File: src/rtl/mdu_pkg.sv
// mdu_pkg: shared encodings and sizes for the multiply/divide unit.
//   - mdu_op_e    : operation select driven by the EX stage
//   - mdu_state_e : top-level sequencing states
//   - mag()       : two's-complement magnitude helper used on divide operands
package mdu_pkg;

  localparam int unsigned XLEN     = 32;
  localparam int unsigned DIV_ITER = 32;
  localparam int unsigned CNT_W    = $clog2(DIV_ITER);

  typedef enum logic [1:0] {
    OP_MULT  = 2'b00,
    OP_MULTU = 2'b01,
    OP_DIV   = 2'b10,
    OP_DIVU  = 2'b11
  } mdu_op_e;

  typedef enum logic [1:0] {
    IDLE = 2'b00,
    MUL  = 2'b01,
    DIV  = 2'b10,
    FIX  = 2'b11
  } mdu_state_e;

  // Negate v when neg is set; 0x8000_0000 maps to itself, which is the
  // correct unsigned magnitude of the most negative value.
  function automatic logic [XLEN-1:0] mag(input logic [XLEN-1:0] v, input logic neg);
    return neg ? (~v + XLEN'(1)) : v;
  endfunction

endpackage

File: src/rtl/mdu_div_core.sv
// mdu_div_core: iterative restoring radix-2 divider on unsigned magnitudes.
// Ports:
//   clk, rst      : clock, synchronous active-high reset
//   load_i        : capture dividend_i/divisor_i and clear the iteration count
//   step_i        : perform one quotient-bit iteration this cycle
//   kill_i        : abandon the current division
//   dividend_i    : unsigned dividend magnitude
//   divisor_i     : unsigned divisor magnitude
//   quotient_o    : quotient shift register (final after the last step)
//   remainder_o   : partial remainder (final after the last step)
//   done_o        : high during the cycle whose step is the last iteration
module mdu_div_core
  import mdu_pkg::*;
(
  input  logic            clk,
  input  logic            rst,
  input  logic            load_i,
  input  logic            step_i,
  input  logic            kill_i,
  input  logic [XLEN-1:0] dividend_i,
  input  logic [XLEN-1:0] divisor_i,
  output logic [XLEN-1:0] quotient_o,
  output logic [XLEN-1:0] remainder_o,
  output logic            done_o
);

  logic [XLEN:0]    rem_q, rem_d;
  logic [XLEN-1:0]  quo_q, quo_d;
  logic [XLEN-1:0]  dvs_q;
  logic [CNT_W-1:0] cnt_q;
  logic             done_q;

  logic [XLEN+1:0]  shifted;
  logic             take;

  // One restoring step: shift in the next dividend bit, subtract if it fits.
  always_comb begin
    shifted = {rem_q, quo_q[XLEN-1]};
    take    = (shifted >= (XLEN+2)'(dvs_q));
    rem_d   = take ? (shifted[XLEN:0] - (XLEN+1)'(dvs_q)) : shifted[XLEN:0];
    quo_d   = {quo_q[XLEN-2:0], take};
  end

  always_ff @(posedge clk) begin
    if (rst) begin
      rem_q  <= '0;
      quo_q  <= '0;
      dvs_q  <= '0;
      cnt_q  <= '0;
      done_q <= 1'b0;
    end else if (kill_i) begin
      cnt_q  <= '0;
      done_q <= 1'b0;
    end else if (load_i) begin
      rem_q  <= '0;
      quo_q  <= dividend_i;
      dvs_q  <= divisor_i;
      cnt_q  <= '0;
      done_q <= 1'b0;
    end else if (step_i) begin
      rem_q  <= rem_d;
      quo_q  <= quo_d;
      cnt_q  <= cnt_q + CNT_W'(1);
      // Raised one step early so it is visible during the final step.
      done_q <= (cnt_q == CNT_W'(DIV_ITER - 2));
    end else begin
      done_q <= 1'b0;
    end
  end

  assign quotient_o  = quo_q;
  assign remainder_o = rem_q[XLEN-1:0];
  assign done_o      = done_q;

endmodule

File: src/rtl/mdu.sv
// mdu: iterative multiply/divide unit with architectural HI/LO registers.
// Ports:
//   clk, rst        : clock, synchronous active-high reset
//   start, op       : launch MULT/MULTU/DIV/DIVU (op 00/01/10/11) when idle
//   src_a, src_b    : rs / rt operands
//   flush           : cancel any in-flight operation, no HI/LO result write
//   hi_we, lo_we    : MTHI / MTLO commit of wdata
//   wdata           : MTHI / MTLO data
//   isbusy          : operation in flight (registered)
//   hi, lo          : HI / LO registers
module mdu
  import mdu_pkg::*;
#(
  parameter int unsigned MUL_LAT = 2
) (
  input  logic            clk,
  input  logic            rst,
  input  logic            start,
  input  logic [1:0]      op,
  input  logic [XLEN-1:0] src_a,
  input  logic [XLEN-1:0] src_b,
  input  logic            flush,
  input  logic            hi_we,
  input  logic            lo_we,
  input  logic [XLEN-1:0] wdata,
  output logic            isbusy,
  output logic [XLEN-1:0] hi,
  output logic [XLEN-1:0] lo
);

  localparam int unsigned MCNT_W = (MUL_LAT > 1) ? $clog2(MUL_LAT) : 1;

  mdu_state_e        state_q;
  logic [MCNT_W-1:0] mcnt_q;
  logic [XLEN-1:0]   a_q, b_q;
  logic              sgn_q;
  logic              qneg_q, rneg_q, dbz_q;
  logic [XLEN-1:0]   hi_q, lo_q;
  logic              busy_q;

  mdu_op_e           op_e;
  logic              op_signed;
  logic              launch_div;
  logic [XLEN-1:0]   abs_a, abs_b;

  logic signed [XLEN:0]     mul_a, mul_b;
  logic signed [2*XLEN-1:0] prod;

  logic [XLEN-1:0]   div_quo, div_rem;
  logic              div_done;
  logic [XLEN-1:0]   q_fix, r_fix;

  // Operand decode for the launch cycle.
  always_comb begin
    op_e       = mdu_op_e'(op);
    op_signed  = (op_e == OP_MULT) || (op_e == OP_DIV);
    launch_div = start && !flush && (state_q == IDLE) && op[1];
    abs_a      = mag(src_a, op_signed && src_a[XLEN-1]);
    abs_b      = mag(src_b, op_signed && src_b[XLEN-1]);
  end

  // 33x33 signed product of sign/zero-extended operands; low 64 bits are exact.
  always_comb begin
    mul_a = $signed({sgn_q & a_q[XLEN-1], a_q});
    mul_b = $signed({sgn_q & b_q[XLEN-1], b_q});
    prod  = (2*XLEN)'(mul_a) * (2*XLEN)'(mul_b);
  end

  mdu_div_core u_div (
    .clk         (clk),
    .rst         (rst),
    .load_i      (launch_div),
    .step_i      (state_q == DIV),
    .kill_i      (flush),
    .dividend_i  (abs_a),
    .divisor_i   (abs_b),
    .quotient_o  (div_quo),
    .remainder_o (div_rem),
    .done_o      (div_done)
  );

  // Sign fixup applied in FIX.
  always_comb begin
    q_fix = mag(div_quo, qneg_q);
    r_fix = mag(div_rem, rneg_q);
  end

  // Sequencer and HI/LO. Result writes come after MTHI/MTLO so they win.
  always_ff @(posedge clk) begin
    if (rst) begin
      state_q <= IDLE;
      mcnt_q  <= '0;
      a_q     <= '0;
      b_q     <= '0;
      sgn_q   <= 1'b0;
      qneg_q  <= 1'b0;
      rneg_q  <= 1'b0;
      dbz_q   <= 1'b0;
      hi_q    <= '0;
      lo_q    <= '0;
      busy_q  <= 1'b0;
    end else begin
      if (hi_we) hi_q <= wdata;
      if (lo_we) lo_q <= wdata;
      if (flush) begin
        state_q <= IDLE;
        mcnt_q  <= '0;
        busy_q  <= 1'b0;
      end else begin
        case (state_q)
          IDLE: begin
            if (start) begin
              a_q    <= src_a;
              b_q    <= src_b;
              sgn_q  <= op_signed;
              mcnt_q <= '0;
              busy_q <= 1'b1;
              if (op[1]) begin
                qneg_q  <= op_signed && (src_a[XLEN-1] ^ src_b[XLEN-1]);
                rneg_q  <= op_signed && src_a[XLEN-1];
                dbz_q   <= (src_b == '0);
                state_q <= DIV;
              end else begin
                state_q <= MUL;
              end
            end
          end
          MUL: begin
            if (mcnt_q == MCNT_W'(MUL_LAT - 1)) begin
              hi_q    <= prod[2*XLEN-1:XLEN];
              lo_q    <= prod[XLEN-1:0];
              state_q <= IDLE;
              busy_q  <= 1'b0;
            end else begin
              mcnt_q <= mcnt_q + MCNT_W'(1);
            end
          end
          DIV: begin
            if (div_done) state_q <= FIX;
          end
          FIX: begin
            // Divide by zero returns the raw dividend with no sign fixup.
            if (dbz_q) begin
              hi_q <= a_q;
              lo_q <= '1;
            end else begin
              hi_q <= r_fix;
              lo_q <= q_fix;
            end
            state_q <= IDLE;
            busy_q  <= 1'b0;
          end
          default: begin
            state_q <= IDLE;
            busy_q  <= 1'b0;
          end
        endcase
      end
    end
  end

  assign isbusy = busy_q;
  assign hi     = hi_q;
  assign lo     = lo_q;

endmodule

File: config.mk
export PLATFORM = asap7
export DESIGN_NAME = mdu
export DESIGN_NICKNAME = d
export VERILOG_FILES = /design/src/rtl/mdu_pkg.sv /design/src/rtl/mdu_div_core.sv /design/src/rtl/mdu.sv
export SDC_FILE = /design/constraint.sdc
export NUM_CORES = 2
export LEC_CHECK = 0
export BUFFER_PORTS_ARGS = -buffer_cell BUFx4_ASAP7_75t_R
export CAP_MARGIN = 30
export CORE_ASPECT_RATIO = 1.2
export CORE_MARGIN = 1.2
export CORE_UTILIZATION = 51
export CORNER = BC
export CTS_BUF_LIST = BUFx16f_ASAP7_75t_R
export CTS_CLUSTER_DIAMETER = 10
export DETAILED_ROUTE_END_ITERATION = 10
export GPL_TIMING_DRIVEN = 0
export PLACE_DENSITY = 0.72
export SYNTH_ARGS = -nofsm -noshare
export SYNTH_HDL_FRONTEND = slang
export SYNTH_HIERARCHICAL = 1
export SYNTH_MINIMUM_KEEP_SIZE = 0
export SYNTH_SLANG_ARGS = --single-unit
File: constraint.sdc
# times in ps, capacitances in fF
create_clock -name clk -period 800 [get_ports clk]
set_input_delay 160 -clock clk [delete_from_list [all_inputs] [get_ports clk]]
set_output_delay 160 -clock clk [all_outputs]
set_load 5 [all_outputs]
Yosys cells after proc, flatten, opt, wreduce, memory -nomap -nowiden
Index checks and enable logic that the tools add are counted.
{"block": "classes", "addsub": 7, "mul": 1, "magnitude_cmp": 1, "eq_ne": 8, "mux": 30, "bitwise_logic": 9, "n_reduce_logical": 24}
{"cell": "32-bit 2-to-1 mux", "n": 14}
{"cell": "32-bit by 1-bit adder with 32-bit output (second input constant)", "n": 4}
{"cell": "32-bit NOT", "n": 4}
{"cell": "32-bit case mux with 2 select lines", "n": 2}
{"cell": "33-bit 2-to-1 mux", "n": 3}
{"cell": "33-bit by 33-bit multiplier with 64-bit output", "n": 1}
{"cell": "34-bit by 32-bit >= comparator with 1-bit output", "n": 1}
{"cell": "33-bit by 32-bit subtractor with 33-bit output", "n": 1}
{"cell": "32-bit zero test", "n": 1}
{"cell": "3-bit AND reduction", "n": 3}
{"cell": "2-bit 2-to-1 mux", "n": 4}
{"cell": "2-bit case mux with 4 select lines", "n": 1}
{"cell": "2-bit equality test (second input constant)", "n": 3}
{"cell": "1-bit logical AND", "n": 6}
{"cell": "2-bit != test (second input constant)", "n": 3}
{"cell": "2-bit AND reduction", "n": 3}
{"cell": "5-bit by 1-bit adder with 5-bit output (second input constant)", "n": 1}
{"cell": "5-bit equality test (second input constant)", "n": 1}
{"cell": "2-bit zero test", "n": 2}
{"cell": "1-bit 2-to-1 mux", "n": 4}
{"cell": "4-bit AND reduction", "n": 1}
{"cell": "2-bit nonzero test", "n": 2}
{"cell": "4-bit OR reduction", "n": 1}
{"cell": "1-bit case mux with 3 select lines", "n": 1}
{"cell": "11 further kinds", "n": 13}
{"block": "totals", "regBits": 239, "input_bits": 104, "out_inout_bits": 65, "elab_cells": 96}

Logic depth before layout (Yosys ltp)
{"block": "logic_depth", "depth_word": 6, "mapped_depth": 38, "mapped_depth_nobuf": 33}

Hierarchy
Netlist, hierarchy kept.
{"module": "mdu", "instances": 1, "cells_per_inst": 6500, "area_per_inst_um2": 685.479, "seq_area_each_um2": 39.658}
{"module": "mdu_div_core", "instances": 1, "cells_per_inst": 849, "area_per_inst_um2": 106.463, "seq_area_each_um2": 30.035}

Worst setup path before layout
OpenSTA, ideal clock, no wires.
{"block": "synth_path", "kind": "reg-to-reg", "startpoint": "register a_q[1]", "endpoint": "register hi_q[24], in the netlist hi[24]", "setup_time_ps": 10.0, "arrival_ps": 882.4, "t_required_ps": 790.0, "path_slack_ps": -92.5, "path_stages_with_launch": 35, "n_path_buf": 5, "synth_period_minus_slack_ps": 892.5, "path_cell_list": "DFFHQNx1 -> BUFx2 -> BUFx2 -> BUFx2 -> BUFx2 -> BUFx2 -> NOR2x1 -> FAx1 -> OR2x2 -> NOR2x1 -> FAx1 -> OR3x1 -> AND2x2 -> XOR2x2 -> FAx1 -> INVx1 -> FAx1 -> AO22x1 -> OAI22x1 -> FAx1 -> MAJx2 -> MAJx2 -> OA21x2 -> OA21x2 -> OA21x2 -> OAI21x1 -> AOI21x1 -> OA21x2 -> OA21x2 -> OA221x2 -> OR3x1 -> AO21x1 -> OA21x2 -> XNOR2x2 -> AO222x2"}
{"block": "synth_between", "elab_chain_len": 4}
{"item": "from (decl)", "line_no": "mdu.sv:35", "text": "logic [XLEN-1:0] a_q, b_q;"}
{"item": "from (signal assigned)", "line_no": "mdu.sv:113", "text": "a_q <= src_a;"}
{"item": "33-bit by 33-bit multiplier with 64-bit output", "line_no": "mdu.sv:66", "text": "prod = (2*XLEN)'(mul_a) * (2*XLEN)'(mul_b);"}
{"item": "32-bit 2-to-1 mux", "line_no": "mdu.sv:129", "text": "if (mcnt_q == MCNT_W'(MUL_LAT - 1)) begin"}
{"item": "32-bit case mux with 2 select lines", "line_no": "mdu.sv:110", "text": "case (state_q)"}
{"item": "32-bit 2-to-1 mux", "line_no": "mdu.sv:105", "text": "if (flush) begin"}
{"item": "to (signal assigned)", "line_no": "mdu.sv:103", "text": "if (hi_we) hi_q <= wdata;"}
{"item": "to (signal assigned)", "line_no": "mdu.sv:130", "text": "hi_q <= prod[2*XLEN-1:XLEN];"}
{"item": "to (signal assigned)", "line_no": "mdu.sv:144", "text": "hi_q <= a_q;"}
{"item": "to (decl)", "line_no": "mdu.sv:38", "text": "logic [XLEN-1:0] hi_q, lo_q;"}
Every way passes these cells.
A chain may end at the register's enable or synchronous reset.

Worst setup path after layout
{"block": "layout_path", "startpoint": "register b_q[0]", "endpoint": "register hi_q[24], in the netlist hi[24]"}
{"block": "layout_between", "elab_chain_len": 4}
{"item": "from (decl)", "line_no": "mdu.sv:35"}
{"item": "from (signal assigned)", "line_no": "mdu.sv:114", "text": "b_q <= src_b;"}
{"item": "33-bit by 33-bit multiplier with 64-bit output", "line_no": "mdu.sv:66"}
{"item": "32-bit 2-to-1 mux", "line_no": "mdu.sv:129"}
{"item": "32-bit case mux with 2 select lines", "line_no": "mdu.sv:110"}
{"item": "32-bit 2-to-1 mux", "line_no": "mdu.sv:105"}
Every way passes these cells.

==> flow_summary.toml <==
[sta]
slew_headroom_pct = 66.5
hold_viol = 0
finalCriticalPeriod_ps = 836
worst_slew_pin_slew_ps = 107
drv_slew = 0
skew_ps = 6.92
maxClockFrequency_mhz = 1200
timing.final.ws_setup_ps = -35.6
setup_viol = 18
fin_tns_setup_ps = -332
rsz0062_at_grt = "yes"
period_share_pct = 104

[floorplanning]
initial_core_util_pct = 51.4
num_rows = 159
die_area_um2 = 1750
fp.coreArea_um2 = 1540
die_h_um = 45.6
io_pins = 169
fp.dieW_um = 38.4

[synthesis]
ys_ff_latch = 239
post_synth_num_cell_types = 49
syn_inst = 7349
synth_top_area_share_pct = 26.8
synthTopCellsByCount = "2011 x INVx1, 1078 x NOR2x1, 1038 x FAx1"
seq_area_frac_synth_pct = 8.80
yosysTopAreaCell = "FAx1"
async_reset_ff_share_pct = 0
syn_nets = 8491
synth_flop_cell = "DFFHQNx1"
yosys.cell_count.top_type = "INVx1"
netlist_top_cells_area = "FAx1 27%, NOR2x1 12%, INVx1 11%"
ys.warnings.count = 33
avgSynthCellArea_um2 = 0.108
netlist_area_um2 = 792

[routing]
dr.pass1.iters = 6
first_iter_violations = 1450
routed_wirelength_um = 24700
drc = 0
routedWlPerCell_um = 3.00
routed_via_density = 7.60
dr_total_vias = 62600
ant_nets = 0

[global_routing]
gr-usage-m3_pct = 36.0
grt_pass1_vias = 58400
grt_max_degree = 27
gr-total-overflow = 0
grt_use_total_pct = 16.7
busiest_layer = "M3"
grt_use_m4_pct = 5.37
gr-usage-m2_pct = 32.9
grt_pass1_wl_um = 35300

[min_path]
min_path_cells = 1
min_from = "u_div/rem_q[27]"
hold_class = "flop to flop"
hold_end = "u_div/rem_q[27]"

[final_layout]
antennaDiodeCount = 0
syn2layout_area_growth_pct = 10.2
n_fill_cell = 7968
drive_gt1_share_pct = 31.9
design_area_um2 = 872
nets = 8981

[critical_path]
r2r_slack_ps = -36
max_stage_delay_ps = 45
regToRegEndpoint = "hi[24]"
end_kind = "flop"
cp_slowest_cell = "FAx1"
arrival_ps = 889
crit_type = "flop to flop"
required_ps = 853
r2r-start = "b_q[0]"
crit_fanout = 7
setup.worst_path.start_class = "flop"
rr_worst_depth = 36

[clocking]
clock_latency_ps = 58
clockRootBuffer = "BUFx16f"
tritoncts = "built"
cts_buffers = 14
clockBufferDepth = 3
h-tree-depth = 1
hold_buffers = 0
cts.sinks = 239
clkSlewWorstSetupHoldPaths_ps = 14

[pwr]
p_leak_nw = 688
vdd_drop_max_v = 0.00254
power.total_w = 0.00344
powerDensity_nw_per_um2 = 3940

[placed_design]
gp_congestion = 0.694
place_area_um2 = 822
io_buffers = 164
hpwl_um = 20600

[status]
status = "finished with violations"
violations = "negative setup slack"

[job]
max-cap-violations = 0
-- flip-flops by register name, indices dropped and copies added, names as in the netlist --
signal / flops
u_div/quotient_o: 32
dbz_q: 1
rneg_q: 1
isbusy: 1
b_q: 32
mcnt_q: 1
u_div/dvs_q: 32
u_div/rem_q: 33
a_q: 32
u_div/cnt_q: 5
state_q: 2
qneg_q: 1
sgn_q: 1
lo: 32
hi: 32
u_div/done_o: 1
-- critical path: cells and delay by family (launching register included) --
| family | cells | cell delay, ps |
|---|---|---|
| simple gates | 3 | 55 |
| buf+inv | 14 | 197 |
| compound gates | 9 | 189 |
| xor+xnor | 2 | 47 |
| flops | 1 | 43 |
| fa+ha+maj | 8 | 287 |
-- routing by layer --
layer  vias up  routed length (um)
M4         744                3940
M3        6077               12700
M7           -                   9
M5          20                1720
M1       20400                   -
M2       35300                6360
M6           4                  21
-- layout by cell type, fill, tap and decap left out, types with 36 or more instances in the layout --
| cell type | netlist | layout |
|---|---|---|
| AND2x2 | 153 | 151 |
| XOR2x2 | 211 | 211 |
| BUFx3 | 2 | 336 |
| OA21x2 | 168 | 168 |
| NOR2x2 | 1 | 40 |
| OAI21x1 | 73 | 73 |
| NOR2x1 | 1078 | 1039 |
| BUFx12f | 2 | 48 |
| BUFx4 | 0 | 171 |
| NAND2x1 | 275 | 272 |
| INVx1 | 2011 | 2009 |
| BUFx6f | 2 | 73 |
| AND3x1 | 69 | 69 |
| OR3x1 | 131 | 129 |
| AO32x1 | 90 | 90 |
| DFFHQNx1 | 239 | 237 |
| AO222x2 | 36 | 36 |
| AO21x1 | 221 | 220 |
| BUFx4f | 0 | 41 |
| OA211x2 | 173 | 173 |
| MAJx2 | 119 | 119 |
| XNOR2x2 | 353 | 353 |
| FAx1 | 1038 | 1038 |
| BUFx2 | 452 | 262 |
| OR2x2 | 244 | 243 |
-- metrics by stage --
step | setup slack, ps | util (%) | std cells | hold WS, ps
after global placement | -193 | 53.3 | 7911 | 42.2
final | -35.6 | 56.6 | 8244 | 42.8
after floorplan | -37.1 | - | 7349 | 40.2
after detailed placement | -204 | 53.3 | 7911 | 42.3
after CTS | -22.4 | 55.8 | 8140 | 42.6
after global routing | -55.2 | 56.6 | 8244 | 43.2
-- logic make-up after synthesis --
group	count (synthesis)	synth area share (%)
AOI/OAI and AO/OA	899	13.1
xor gates and xnor gates	567	11.5
adders and majority gates	1157	28.7
buffers and inverters	2471	15.4
DFF	239	8.80
and+or+nand+nor	2016	22.5
-- final cells by class --
| class | instances | area [um^2] | area share, % |
|---|---|---|---|
| inverters | 2013 | 88.1 | 10.1 |
| multi-input cells | 4639 | 603 | 69.1 |
| clock buffers | 15 | 4.81 | 0.552 |
| clock inverters | 8 | 0.904 | 0.104 |
| flip-flops and latches | 239 | 69.7 | 7.99 |
| repair buffers | 481 | 45.7 | 5.24 |
| well taps | 398 | 11.6 | 1.33 |
| plain buffers | 451 | 48.4 | 5.55 |
-- report_power, final --
part	internal (W)	switching, W
registers	0.000480	0.0000186
logic	0.00112	0.00146
clock network	0.000179	0.000180
-- how the worst max path moves through the flow --
stage          startpoint      to  depth (start not counted)
6_report           b_q[0]  hi[24]                         36
5_1_grt           a_q[26]  hi[24]                         33
4_1_cts            b_q[0]  hi[24]                         34
3_5_place_dp      a_q[31]  hi[24]                         28
3_3_place_gp      a_q[31]  hi[24]                         28
2_1_floorplan      a_q[2]  hi[24]                         32
-- what timing repair did --
| action | in CTS | in global routing |
|---|---|---|
| cloned | 0 | 7 |
| pin swaps | 193 | 90 |
| setup buffers | 213 | 97 |
| endpoints found under the setup margin | 41 | 28 |
| resized for setup | 431 | 46 |
No activity file was read; power rests on OpenSTA's default activity.
